`src/rtl/mul_issue_pipe.sv`:
```
// mul_issue_pipe
//   Consumer side of the multiplier reservation station. Each cycle a
//   round-robin picker selects one ready RS entry. On a fire it asserts
//   clearbusy/issueaddr and captures the operands that the RS returns
//   combinationally. The op then runs through a fixed-latency pipelined
//   multiply. The result is broadcast on a single exrslt/exdst/kill_spec
//   forwarding port. Both the picker and the pipeline honour branch-miss
//   kill (prmiss/specfixtag) and branch-success spec clearing
//   (prsuccess/prtag).
//
// Ports
//   clk, reset                  clock (rising edge), async active-low reset
//   prmiss, specfixtag          mispredict and the mask of squashed tags
//   prsuccess, prtag            confirmed branch and its tag
//   ready                       per-entry ready vector from the RS
//   issueaddr, clearbusy        selected entry / issue fire back to the RS
//   ex_src1, ex_src2, rrftag,   payload of entry issueaddr, same cycle
//   dstval, spectag, specbit,
//   src1_signed, src2_signed,
//   sel_lohi
//   exrslt, exdst, kill_spec    forwarding broadcast (kill_spec=1 means invalid)
//   rob_we, rrf_we              completion strobes
module mul_issue_pipe #(
    parameter int DATA_LEN    = 32,
    parameter int RRF_SEL     = 6,
    parameter int SPECTAG_LEN = 5,
    parameter int ENT_NUM     = 2,
    parameter int ENT_SEL     = 1,
    parameter int LAT         = 3
) (
    input  logic                   clk,
    input  logic                   reset,
    input  logic                   prmiss,
    input  logic                   prsuccess,
    input  logic [SPECTAG_LEN-1:0] prtag,
    input  logic [SPECTAG_LEN-1:0] specfixtag,
    input  logic [ENT_NUM-1:0]     ready,
    output logic [ENT_SEL-1:0]     issueaddr,
    output logic                   clearbusy,
    input  logic [DATA_LEN-1:0]    ex_src1,
    input  logic [DATA_LEN-1:0]    ex_src2,
    input  logic [RRF_SEL-1:0]     rrftag,
    input  logic                   dstval,
    input  logic [SPECTAG_LEN-1:0] spectag,
    input  logic                   specbit,
    input  logic                   src1_signed,
    input  logic                   src2_signed,
    input  logic                   sel_lohi,
    output logic [DATA_LEN-1:0]    exrslt,
    output logic [RRF_SEL-1:0]     exdst,
    output logic                   kill_spec,
    output logic                   rob_we,
    output logic                   rrf_we
);

    // Stages 1..LAT-1 live at indices 0..NST-1; the output register is stage LAT.
    localparam int NST = LAT - 1;

    // ---------------- round-robin picker ----------------
    logic [ENT_SEL-1:0] rrptr_reg;
    logic [ENT_SEL-1:0] pick;
    logic [ENT_SEL-1:0] cand;

    // Walk the candidates from farthest to nearest so that the nearest ready
    // entry after rrptr is the last assignment and therefore wins.
    always_comb begin
        pick = rrptr_reg;
        cand = '0;
        for (int i = ENT_NUM; i >= 1; i--) begin
            cand = ENT_SEL'((int'(rrptr_reg) + i) % ENT_NUM);
            if (ready[cand]) begin
                pick = cand;
            end
        end
    end

    assign issueaddr = pick;
    assign clearbusy = (|ready) & ~prmiss;

    always_ff @(posedge clk or negedge reset) begin
        if (!reset) begin
            rrptr_reg <= '0;
        end else if (clearbusy) begin
            rrptr_reg <= pick;
        end
    end

    // ---------------- pipeline control ----------------
    logic [NST-1:0]         v_reg;
    logic [NST-1:0]         sb_reg;
    logic [NST-1:0]         dv_reg;
    logic [SPECTAG_LEN-1:0] st_reg  [NST];
    logic [RRF_SEL-1:0]     tag_reg [NST];
    logic [DATA_LEN:0]      a_reg;
    logic [DATA_LEN:0]      b_reg;
    logic                   lohi_reg;
    logic [NST-1:0]         kill;

    // An op is squashed as it leaves its stage, so the kill decision is made
    // on the stage feeding each register (including the output register).
    genvar gi;
    generate
        for (gi = 0; gi < NST; gi++) begin : g_kill
            assign kill[gi] = prmiss & sb_reg[gi] & (|(st_reg[gi] & specfixtag));
        end
    endgenerate

    always_ff @(posedge clk or negedge reset) begin
        if (!reset) begin
            v_reg    <= '0;
            sb_reg   <= '0;
            dv_reg   <= '0;
            a_reg    <= '0;
            b_reg    <= '0;
            lohi_reg <= 1'b0;
            for (int k = 0; k < NST; k++) begin
                st_reg[k]  <= '0;
                tag_reg[k] <= '0;
            end
        end else begin
            // Stage 1: the RS has already applied any same-cycle prsuccess
            // to specbit, so it is taken as-is.
            v_reg[0] <= clearbusy;
            if (clearbusy) begin
                a_reg      <= {src1_signed & ex_src1[DATA_LEN-1], ex_src1};
                b_reg      <= {src2_signed & ex_src2[DATA_LEN-1], ex_src2};
                lohi_reg   <= sel_lohi;
                sb_reg[0]  <= specbit;
                st_reg[0]  <= spectag;
                tag_reg[0] <= rrftag;
                dv_reg[0]  <= dstval;
            end
            for (int k = 1; k < NST; k++) begin
                v_reg[k]   <= v_reg[k-1] & ~kill[k-1];
                // prmiss has priority: spec clearing only applies without it.
                sb_reg[k]  <= sb_reg[k-1] &
                              ~(~prmiss & prsuccess & (st_reg[k-1] == prtag));
                st_reg[k]  <= st_reg[k-1];
                tag_reg[k] <= tag_reg[k-1];
                dv_reg[k]  <= dv_reg[k-1];
            end
        end
    end

    // ---------------- multiply datapath ----------------
    // The top two bits of the (2N+2)-bit product are never selected, so a
    // 2N-bit product of the sign-extended (N+1)-bit operands gives the same
    // low and high words.
    logic [2*DATA_LEN-1:0] prod;
    logic [DATA_LEN-1:0]   mul_sel;
    logic [DATA_LEN-1:0]   stage_res [NST];

    assign prod    = {{(DATA_LEN-1){a_reg[DATA_LEN]}}, a_reg} *
                     {{(DATA_LEN-1){b_reg[DATA_LEN]}}, b_reg};
    assign mul_sel = lohi_reg ? prod[2*DATA_LEN-1:DATA_LEN] : prod[DATA_LEN-1:0];

    // Stage 1 holds operands; its result is the combinational multiply.
    // Later stages simply carry the selected word.
    generate
        for (gi = 0; gi < NST; gi++) begin : g_res
            if (gi == 0) begin : g_first
                assign stage_res[gi] = mul_sel;
            end else begin : g_pipe
                logic [DATA_LEN-1:0] res_reg;
                always_ff @(posedge clk or negedge reset) begin
                    if (!reset) begin
                        res_reg <= '0;
                    end else begin
                        res_reg <= stage_res[gi-1];
                    end
                end
                assign stage_res[gi] = res_reg;
            end
        end
    endgenerate

    // ---------------- output register ----------------
    logic out_v_reg;
    logic out_dv_reg;

    always_ff @(posedge clk or negedge reset) begin
        if (!reset) begin
            out_v_reg  <= 1'b0;
            out_dv_reg <= 1'b0;
            exrslt     <= '0;
            exdst      <= '0;
        end else begin
            out_v_reg  <= v_reg[NST-1] & ~kill[NST-1];
            out_dv_reg <= dv_reg[NST-1];
            if (v_reg[NST-1] & ~kill[NST-1]) begin
                exrslt <= stage_res[NST-1];
                exdst  <= tag_reg[NST-1];
            end else begin
                exrslt <= '0;
                exdst  <= '0;
            end
        end
    end

    assign kill_spec = ~out_v_reg;
    assign rob_we    = out_v_reg;
    assign rrf_we    = out_v_reg & out_dv_reg;

endmodule

```
`config.mk`:
```
export PLATFORM = asap7
export DESIGN_NAME = mul_issue_pipe
export DESIGN_NICKNAME = d
export VERILOG_FILES = /design/src/rtl/mul_issue_pipe.sv
export SDC_FILE = /design/constraint.sdc
export NUM_CORES = 2
export LEC_CHECK = 0
export BUFFER_PORTS_ARGS = -buffer_cell BUFx2_ASAP7_75t_R
export CAP_MARGIN = 30
export CELL_PAD_IN_SITES_DETAIL_PLACEMENT = 0
export CELL_PAD_IN_SITES_GLOBAL_PLACEMENT = 1
export CORE_ASPECT_RATIO = 0.8
export CORE_UTILIZATION = 46
export CORNER = BC
export CTS_CLUSTER_SIZE = 24
export DETAILED_ROUTE_END_ITERATION = 12
export PLACE_DENSITY = 0.9
export SLEW_MARGIN = 20
export SYNTH_ARGS = -nofsm -noshare
export SYNTH_HDL_FRONTEND = slang
export SYNTH_SLANG_ARGS = --single-unit
export TNS_END_PERCENT = 5
```
`constraint.sdc`:
```
# times in ps, capacitances in fF
create_clock -name clk -period 840 [get_ports clk]
set_clock_uncertainty 10 [all_clocks]
set_input_delay 0 -clock clk [delete_from_list [all_inputs] [get_ports clk]]
set_output_delay 0 -clock clk [all_outputs]
set_load 0.5 [all_outputs]
```
`asap7_excerpts/config.mk`:
```
# Some lines of asap7/config.mk
# A value set with ?= is a default, which the design's own settings replace.
export DONT_USE_CELLS          = *x1p*_ASAP7* *xp*_ASAP7*
export DONT_USE_CELLS          += SDF* ICG*
export MIN_ROUTING_LAYER       ?= M2
export MIN_CLK_ROUTING_LAYER   ?= M4
export MAX_ROUTING_LAYER       ?= M7
```
`asap7_excerpts/tech.lef`:
```
# Some lines of asap7/lef/asap7_tech_1x_201209.lef
LAYER M2
  TYPE ROUTING ;
  DIRECTION HORIZONTAL ;
  WIDTH 0.018 ;
  PITCH 0.045 0.036 ;
END M2
LAYER M3
  TYPE ROUTING ;
  DIRECTION VERTICAL ;
  PITCH 0.036 ;
  WIDTH 0.018 ;
END M3
LAYER M4
  TYPE ROUTING ;
  DIRECTION HORIZONTAL ;
  PITCH 0.048 ;
  WIDTH 0.024 ;
END M4
LAYER M5
  TYPE ROUTING ;
  DIRECTION VERTICAL ;
  PITCH 0.048 ;
  WIDTH 0.024 ;
END M5
LAYER M6
  TYPE ROUTING ;
  DIRECTION HORIZONTAL ;
  PITCH 0.064 ;
  WIDTH 0.032 ;
END M6
LAYER M7
  TYPE ROUTING ;
  DIRECTION VERTICAL ;
  PITCH 0.064 ;
  WIDTH 0.032 ;
  TYPE ROUTING ;
  DIRECTION VERTICAL ;
END M7
# Some lines of asap7/lef/asap7sc7p5t_28_R_1x_220121a.lef
SITE asap7sc7p5t
  CLASS CORE ;
  SIZE 0.054 BY 0.270 ;
END asap7sc7p5t
```
`asap7_excerpts/setRC.tcl`:
```
# Some lines of asap7/setRC.tcl
# Resistance in kohm and capacitance in fF, per um of wire. Final timing uses extracted values instead.
set_layer_rc -layer M2 -resistance 4.62311E-02 -capacitance 1.84542E-01
set_layer_rc -layer M3 -resistance 3.63251E-02 -capacitance 1.53955E-01
set_layer_rc -layer M4 -resistance 2.03083E-02 -capacitance 1.89434E-01
set_layer_rc -layer M5 -resistance 1.93005E-02 -capacitance 1.71593E-01
set_layer_rc -layer M6 -resistance 1.18619E-02 -capacitance 1.76146E-01
set_layer_rc -layer M7 -resistance 1.25311E-02 -capacitance 1.47030E-01
set_wire_rc -signal -resistance 3.23151E-02 -capacitance 1.73323E-01
set_wire_rc -clock -resistance 5.13971E-02 -capacitance 1.44549E-01
```
`asap7_excerpts/cells.lib`:
```
/* Parts of the Liberty data used for synthesis and timing (excerpt, values as in the source). It
   holds, for a selection of cell families, the type with the most instances after synthesis. It
   also covers part of the worst setup path after synthesis. Delay tables are given for some arcs of
   that path, cut to the rows and columns near its slews and loads. Of an arc's conditions, only
   those that set its delay on the path are kept. All files have the units and conditions of the
   first. Other cells, attributes and tables are omitted. */
/* asap7/lib/NLDM/asap7sc7p5t_AO_RVT_FF_nldm_211120.lib.gz */
library (asap7sc7p5t_AO_RVT_FF_nldm_211120) {
  delay_model : table_lookup;
  capacitive_load_unit (1,ff);
  leakage_power_unit : "1pW";
  time_unit : "1ps";
  voltage_unit : "1V";
  input_threshold_pct_fall : 50;
  input_threshold_pct_rise : 50;
  nom_temperature : 0;
  nom_voltage : 0.77;
  output_threshold_pct_fall : 50;
  output_threshold_pct_rise : 50;
  slew_lower_threshold_pct_fall : 10;
  slew_lower_threshold_pct_rise : 10;
  slew_upper_threshold_pct_fall : 90;
  slew_upper_threshold_pct_rise : 90;
  operating_conditions (PVT_0P77V_0C) {
    process : 1;
    temperature : 0;
    voltage : 0.77;
  }
  lu_table_template (delay_template_7x7_x1) {
    variable_1 : input_net_transition;
    variable_2 : total_output_net_capacitance;
  }
  cell (AO21x1_ASAP7_75t_R) {
    area : 0.08748;
    pin (Y) {
      direction : output;
      function : "(A1 * A2) + (B)";
      timing () {
        related_pin : "B";
        timing_sense : positive_unate;
        timing_type : combinational;
        when : "(!A1 * A2)";
        cell_fall (delay_template_7x7_x1) {
          index_1 ("20, 40");
          index_2 ("1.44, 2.88");
          values ( \
            "20.3957, 24.1997", \
            "23.7052, 27.5874" \
          );
        }
      }
    }
    pin (A1) {
      direction : input;
      capacitance : 0.620008;
      rise_capacitance : 0.620008;
      fall_capacitance : 0.611597;
    }
    pin (A2) {
      direction : input;
      capacitance : 0.634173;
      rise_capacitance : 0.634173;
      fall_capacitance : 0.634001;
    }
    pin (B) {
      direction : input;
      capacitance : 0.634463;
      rise_capacitance : 0.626818;
      fall_capacitance : 0.634463;
    }
  }
}
/* asap7/lib/NLDM/asap7sc7p5t_INVBUF_RVT_FF_nldm_220122.lib.gz */
library (asap7sc7p5t_INVBUF_RVT_FF_nldm_211120) {
  lu_table_template (delay_template_7x7_x1) {
    variable_1 : input_net_transition;
    variable_2 : total_output_net_capacitance;
  }
  cell (BUFx2_ASAP7_75t_R) {
    area : 0.0729;
    leakage_power () {
      value : 86.9786;
    }
    pin (Y) {
      direction : output;
      function : "A";
      timing () {
        related_pin : "A";
        timing_sense : positive_unate;
        timing_type : combinational;
        cell_fall (delay_template_7x7_x1) {
          index_1 ("20, 40");
          index_2 ("5.76, 11.52");
          values ( \
            "24.1683, 31.066", \
            "29.1814, 36.1697" \
          );
        }
      }
    }
    pin (A) {
      direction : input;
      capacitance : 0.577042;
      rise_capacitance : 0.577042;
      fall_capacitance : 0.576706;
    }
  }
  cell (INVx1_ASAP7_75t_R) {
    area : 0.04374;
    leakage_power () {
      value : 32.6162;
    }
    pin (Y) {
      direction : output;
      function : "!A";
    }
    pin (A) {
      direction : input;
      capacitance : 0.683716;
      rise_capacitance : 0.683678;
      fall_capacitance : 0.683716;
    }
  }
}
/* asap7/lib/NLDM/asap7sc7p5t_OA_RVT_FF_nldm_211120.lib.gz */
library (asap7sc7p5t_OA_RVT_FF_nldm_211120) {
  lu_table_template (delay_template_7x7_x1) {
    variable_1 : input_net_transition;
    variable_2 : total_output_net_capacitance;
  }
  cell (OA211x2_ASAP7_75t_R) {
    area : 0.11664;
    pin (Y) {
      direction : output;
      function : "(A1 * B * C) + (A2 * B * C)";
      timing () {
        related_pin : "B";
        timing_sense : positive_unate;
        timing_type : combinational;
        when : "(A1 * A2 * C)";
        cell_fall (delay_template_7x7_x1) {
          index_1 ("5, 10, 20");
          index_2 ("1.44, 2.88, 5.76");
          values ( \
            "25.5709, 28.4498, 33.0229", \
            "27.1545, 30.0301, 34.6137", \
            "30.2822, 33.1619, 37.7473" \
          );
        }
      }
    }
    pin (A1) {
      direction : input;
      capacitance : 0.541166;
      rise_capacitance : 0.536639;
      fall_capacitance : 0.541166;
    }
    pin (A2) {
      direction : input;
      capacitance : 0.570419;
      rise_capacitance : 0.570067;
      fall_capacitance : 0.570419;
    }
    pin (B) {
      direction : input;
      capacitance : 0.437017;
      rise_capacitance : 0.437017;
      fall_capacitance : 0.430291;
    }
    pin (C) {
      direction : input;
      capacitance : 0.447261;
      rise_capacitance : 0.447261;
      fall_capacitance : 0.439142;
    }
  }
}
/* asap7/lib/NLDM/asap7sc7p5t_SIMPLE_RVT_FF_nldm_211120.lib.gz */
library (asap7sc7p5t_SIMPLE_RVT_FF_nldm_250407) {
  lu_table_template (delay_template_7x7) {
    variable_1 : input_net_transition;
    variable_2 : total_output_net_capacitance;
  }
  cell (FAx1_ASAP7_75t_R) {
    area : 0.20412;
    cell_leakage_power : 145.43;
    leakage_power () {
      value : 145.43;
    }
    pin (CON) {
      direction : output;
      function : "(!A * !B) + (!A * !CI) + (!B * !CI)";
    }
    pin (SN) {
      direction : output;
      function : "(A * B * !CI) + (A * !B * CI) + (!A * B * CI) + (!A * !B * !CI)";
      timing () {
        related_pin : "A";
        timing_sense : positive_unate;
        timing_type : combinational;
        when : "(B * !CI)";
        cell_fall (delay_template_7x7) {
          index_1 ("10, 20, 40");
          index_2 ("2.88, 5.76, 11.52");
          values ( \
            "55.275, 90.941, 162.141", \
            "57.7367, 93.4378, 164.741", \
            "62.355, 98.2969, 169.592" \
          );
        }
      }
      timing () {
        related_pin : "A";
        timing_sense : non_unate;
        timing_type : combinational;
        cell_fall (delay_template_7x7) {
          index_1 ("10, 20, 40");
          index_2 ("2.88, 5.76, 11.52");
          values ( \
            "55.275, 90.941, 162.141", \
            "57.7367, 93.4378, 164.741", \
            "62.355, 98.2969, 169.592" \
          );
        }
      }
    }
    pin (A) {
      direction : input;
      capacitance : 2.04328;
      rise_capacitance : 2.04328;
      fall_capacitance : 2.0414;
    }
    pin (B) {
      direction : input;
      capacitance : 2.24198;
      rise_capacitance : 2.23871;
      fall_capacitance : 2.24198;
    }
    pin (CI) {
      direction : input;
      capacitance : 1.65129;
      rise_capacitance : 1.64904;
      fall_capacitance : 1.65129;
    }
  }
  cell (NOR2x1_ASAP7_75t_R) {
    area : 0.08748;
    cell_leakage_power : 45.8729;
    leakage_power () {
      value : 45.8729;
    }
    pin (Y) {
      direction : output;
      function : "(!A * !B)";
    }
    pin (A) {
      direction : input;
      capacitance : 1.08944;
      rise_capacitance : 1.05275;
      fall_capacitance : 1.08944;
    }
    pin (B) {
      direction : input;
      capacitance : 1.10419;
      rise_capacitance : 1.10419;
      fall_capacitance : 1.10223;
    }
  }
  cell (OR3x1_ASAP7_75t_R) {
    area : 0.08748;
    pin (Y) {
      direction : output;
      function : "(A) + (B) + (C)";
      timing () {
        related_pin : "A";
        timing_sense : positive_unate;
        timing_type : combinational;
        cell_fall (delay_template_7x7) {
          index_1 ("10, 20");
          index_2 ("0.72, 1.44, 2.88");
          values ( \
            "19.2306, 21.7854, 26.045", \
            "22.079, 24.6317, 28.8915" \
          );
        }
      }
    }
    pin (A) {
      direction : input;
      capacitance : 0.653695;
      rise_capacitance : 0.653695;
      fall_capacitance : 0.652467;
    }
    pin (B) {
      direction : input;
      capacitance : 0.613187;
      rise_capacitance : 0.60146;
      fall_capacitance : 0.613187;
    }
    pin (C) {
      direction : input;
      capacitance : 0.646268;
      rise_capacitance : 0.633163;
      fall_capacitance : 0.646268;
    }
  }
  cell (XNOR2x2_ASAP7_75t_R) {
    area : 0.16038;
    cell_leakage_power : 154.365;
    leakage_power () {
      value : 154.365;
    }
    pin (Y) {
      direction : output;
      function : "(A * B) + (!A * !B)";
    }
    pin (A) {
      direction : input;
      capacitance : 1.08224;
      rise_capacitance : 1.07583;
      fall_capacitance : 1.08224;
    }
    pin (B) {
      direction : input;
      capacitance : 1.01434;
      rise_capacitance : 1.01434;
      fall_capacitance : 0.918217;
    }
  }
}
/* asap7/lib/NLDM/asap7sc7p5t_SEQ_RVT_FF_nldm_220123.lib */
library (asap7sc7p5t_SEQ_RVT_FF_nldm_220123) {
  lu_table_template (delay_template_7x7) {
    variable_1 : input_net_transition;
    variable_2 : total_output_net_capacitance;
  }
  cell (DFFASRHQNx1_ASAP7_75t_R) {
    area : 0.37908;
    pin (QN) {
      direction : output;
      function : "IQN";
      timing () {
        related_pin : "CLK";
        timing_sense : non_unate;
        timing_type : rising_edge;
        cell_fall (delay_template_7x7) {
          index_1 ("5, 10, 20");
          index_2 ("1.44, 2.88, 5.76");
          values ( \
            "40.4407, 46.7566, 56.3899", \
            "41.9779, 48.2945, 57.9249", \
            "44.7739, 51.0991, 60.73" \
          );
        }
      }
    }
    pin (CLK) {
      direction : input;
      capacitance : 0.503152;
      rise_capacitance : 0.503152;
      fall_capacitance : 0.502958;
    }
    pin (D) {
      direction : input;
      capacitance : 0.623429;
      rise_capacitance : 0.623429;
      fall_capacitance : 0.620511;
    }
    pin (RESETN) {
      direction : input;
      capacitance : 0.802909;
      rise_capacitance : 0.802909;
      fall_capacitance : 0.800303;
    }
    pin (SETN) {
      direction : input;
      capacitance : 1.16446;
      rise_capacitance : 1.16211;
      fall_capacitance : 1.16446;
    }
    ff (IQN,IQNN) {
      clear : "!SETN";
      clocked_on : "CLK";
      next_state : "!D";
      preset : "!RESETN";
    }
  }
}
```
======== Use of the excerpt's cells after synthesis ========
cells by type
  library cell                   number  total area (sq um)
  INVx1                          1,952   85.380
  NOR2x1                         1,161   101.564
  FAx1                           1,081   220.654
  BUFx2                          296     21.578
  XNOR2x2                        183     29.350
  DFFASRHQNx1                    168     63.685
  AO21x1                         144     12.597
  OR3x1                          57      4.986
  OA211x2                        19      2.216
  types not in the excerpt (39)  804     90.950
  total                          5,865   632.962

======== Slew, load and delay along the worst setup path after synthesis ========
Ideal clock, no wire load.
launch
  path kind ............................... register to register
  clock arrival at the launching flip-flop .. 0.0 ps
arc by arc
  library cell    arc        edge in and out  input transition (ps)  fanout  output load (fF)  arc delay (ps)  arrival at the output (ps)
  DFFASRHQNx1     CLK to QN  rise to fall     0.0                    5       2.98              45.6            45.6
  BUFx2           A to Y     fall to fall     27.3                   10      7.10              27.6            73.2
  BUFx2           A to Y     fall to fall     20.9                   10      7.85              26.9            100.1
  BUFx2           A to Y     fall to fall     22.5                   10      8.89              28.5            128.6
  AO21x1          B to Y     fall to fall     25.0                   2       2.73              24.6            153.2
  FAx1            A to SN    fall to fall     16.8                   7       8.07              121.2           274.5
  INVx1           A to Y     fall to rise     111.9                  5       6.82              50.9            325.4
  OA21x2          A1 to Y    rise to rise     64.5                   1       1.01              26.8            352.2
  XNOR2x2         B to Y     rise to fall     8.9                    2       2.93              28.2            380.4
  INVx1           A to Y     fall to rise     13.2                   13      28.51             80.8            461.2
  FAx1            B to CON   rise to fall     170.0                  2       2.17              45.9            507.0
  FAx1            CON to SN  fall to rise     59.2                   1       0.68              18.9            525.9
  [4 not listed]  -          -                -                      -       -                 -               -
  INVx1           A to Y     fall to rise     19.5                   1       2.04              13.3            628.1
  FAx1            A to SN    rise to fall     16.9                   4       4.83              81.1            709.2
  XOR2x2          B to Y     fall to rise     71.2                   4       3.88              42.0            751.2
  NAND2x1         B to Y     rise to fall     17.4                   3       3.00              13.3            764.5
  INVx1           A to Y     fall to rise     18.2                   2       1.21              10.2            774.7
  AND3x1          C to Y     rise to rise     12.3                   2       2.02              22.5            797.2
  NAND3x1         C to Y     rise to fall     16.6                   4       3.07              13.3            810.4
  OR3x1           A to Y     fall to fall     19.9                   1       0.43              21.0            831.5
  OA211x2         B to Y     fall to fall     7.2                    1       0.63              24.7            856.1
  OA21x2          B to Y     fall to fall     9.2                    1       1.70              14.2            870.4
  XNOR2x1         B to Y     fall to fall     8.8                    1       1.08              14.9            885.3
  OAI21x1         A2 to Y    fall to rise     10.6                   1       0.62              8.6             894.0
end of the path
  arrival ................................. 894.0 ps
  required time ........................... 814.7 ps
  slack ................................... -79.2 ps

==> reports/metrics.csv <==
metric,value,unit
end_kind,register,
antennaDiodeCount,0,
status,"finished, final reports clean",
synth_cells,5865,
startpoint_type,register,
cts_root_buffer,BUFx8,
core,0.00136,mm2
tightest_slew,252,ps
ys_warn_count,1,
die_y,35.2,um
cts_max_level,4,
gp_congestion,0.662,
required,885,ps
drc_errors,0,
grt_overflow,0,
routedWlPerCell,2.24,um
vias,46000,
cts_sinks,168,
synth.distinct_cells,48,
rsz0062_at_grt,true,
final_common_cell,INVx1,
grt_pass1_vias,44500,
min_period,830,ps
hold_path_class,in2reg,
num_io_pins,139,
synth-seq-area-share,0.101,
setup-tns-final,0,ps
layout_common_cells,"INVx1 (1948), NOR2x1 (1160), FAx1 (1081)",
r2r-start,b_reg[10],
start_util,0.464,
final_hold_viol_count,0,
die_w,43.5,um
critical_path_class,reg2reg,
clock_latency,76,ps
cts_tree,built,
setup_violations,0,
fin_ws,10.3,ps
m2_length,4.95,mm
drv_slew,0,
crit_path_start,b_reg[10],
cts_max_path_buffers,2,
yosys_register_bits,168,
post_synth.cell_area_avg,0.108,um2
grt_max_degree,102,
clk_pin_slew,14,ps
ys_async_sr_fraction,1.00,
fmax,1.21,GHz
grt_pass1_wl,24.6,mm
crit_fanout,37,
hold_start,ex_src1[25],
slew_headroom,0.212,
placementRows,122,
drive_gt1_frac,0.262,
fin_nets,7801,
drtPass1Iterations,5,
top_layer,M6,
die_area,0.00153,mm2
track_usage,0.127,
syn_area,633,um2
viasPerCell,6.63,
m4_length,3.09,mm
first_iter_violations,1246,
cts_buffers,17,
area_growth,12.2,%
synthFlopType,DFFASRHQNx1,
numPortBuffers,138,
wl_m3,7.27,mm
arrival,875,ps
dp.final_hpwl,12.9,mm
routed_wl,15.5,mm
finalCritPeriodShare,0.988,
max_cap_viol_count,0,
place_ws,10.3,ps
ant_nets,0,
final_core_util,0.520,
-- cell usage after synthesis (4+ instances only) --
cell	instances	area, um2
XOR2x2	143	22.9
NOR2x1	1161	102
DFFASRHQNx1	168	63.7
XNOR2x1	11	1.92
AND2x2	143	12.5
MAJx2	91	11.9
AO21x1	144	12.6
BUFx4f	4	0.467
BUFx2	296	21.6
OR4x1	5	0.510
NAND3x1	4	0.642
OA21x2	64	6.53
INVx2	5	0.292
OR3x1	57	4.99
INVx1	1952	85.4
OA211x2	19	2.22
XNOR2x2	183	29.3
NAND2x1	57	4.99
AO22x1	5	0.656
AND4x1	6	0.612
FAx1	1081	221
OA22x2	9	1.31
OAI21x1	31	3.62
OR2x2	153	13.4
AND3x1	28	2.45
AOI21x1	12	1.40
-- stage by stage --
stage | instance area [um2] | hold WS [ps] | std cells
global route | 710 | 0.142 | 6943
global placement | 660 | 4.72 | 6387
CTS | 707 | 0.452 | 6909
detailed placement | 661 | 4.91 | 6389
finish | 710 | 2.45 | 6943
floorplan | 640 | -26.9 | 6032
-- critical path, stage by stage, from the launching register on --
cell,delay [ps]
DFFASRHQNx1,43
BUFx6f,20
NOR2x1,35
FAx1,38
INVx1,15
FAx1,33
INVx1,15
FAx1,53
NOR2x1,18
FAx1,43
INVx1,14
FAx1,31
INVx1,15
FAx1,30
INVx1,12
FAx1,94
MAJx2,41
MAJx2,21
MAJx2,20
OA22x2,24
OAI21x1,18
AO211x2,31
AND5x1,34
OA21x2,17
AO221x2,16
-- cell type report --
| cell class | count | area, um2 |
|---|---|---|
| Sequential cell | 168 | 63.7 |
| Inverter | 1957 | 85.8 |
| Timing Repair Buffer | 877 | 72.9 |
| Clock buffer | 17 | 5.31 |
| Fill cell | 6872 | 654 |
| Tie cell | 168 | 7.35 |
| Tap cell | 306 | 8.92 |
| Multi-Input combinational cell | 3435 | 461 |
| Clock inverter | 15 | 4.91 |
-- per-layer routing --
| metal | vias up | GRT usage |
|---|---|---|
| M1 | 15100 | - |
| M2 | 26500 | 0.308 |
| M3 | 4195 | 0.241 |
| M4 | 206 | 0.0653 |
| M5 | 8 | 0.0120 |
| M6 | 0 | 0 |
| M7 | - | 0 |
-- logic make-up (layout without fill, tap and decap cells) --
| group | Yosys count | after routing | share of synthesized area |
|---|---|---|---|
| AOI/OAI and AO/OA | 305 | 305 | 0.0502 |
| and+or+nand+nor | 1621 | 1621 | 0.225 |
| xor gates and xnor gates | 337 | 337 | 0.0856 |
| other | 1 | 168 | 0.0000691 |
| adders and majority gates | 1172 | 1172 | 0.367 |
| DFF | 168 | 168 | 0.101 |
| buffers and inverters | 2261 | 2866 | 0.171 |
-- path summary, 6_finish.rpt --
path                                               end  cells past startpoint  slack [ps]
max                        g_res[1].g_pipe.res_reg[25]                     24          10
min                                          a_reg[25]                      6           2
max reg2reg                g_res[1].g_pipe.res_reg[25]                     24          10
min reg2reg                                  exrslt[1]                      1          11
max in group asynchronous   g_res[1].g_pipe.res_reg[5]                      7         711
min in group asynchronous   g_res[1].g_pipe.res_reg[1]                      6          10
-- repair_timing --
| action | 4_1_cts | 5_1_grt |
|---|---|---|
| setup endpoints to repair | 0 | 18 |
| endpoints found under the hold margin | 242 | 4 |
| setup buffers | 0 | 28 |
| hold buffers | 488 | 4 |
Power is not shown: default switching activity piles up to over one toggle a cycle in this logic, so the estimate is an artifact.
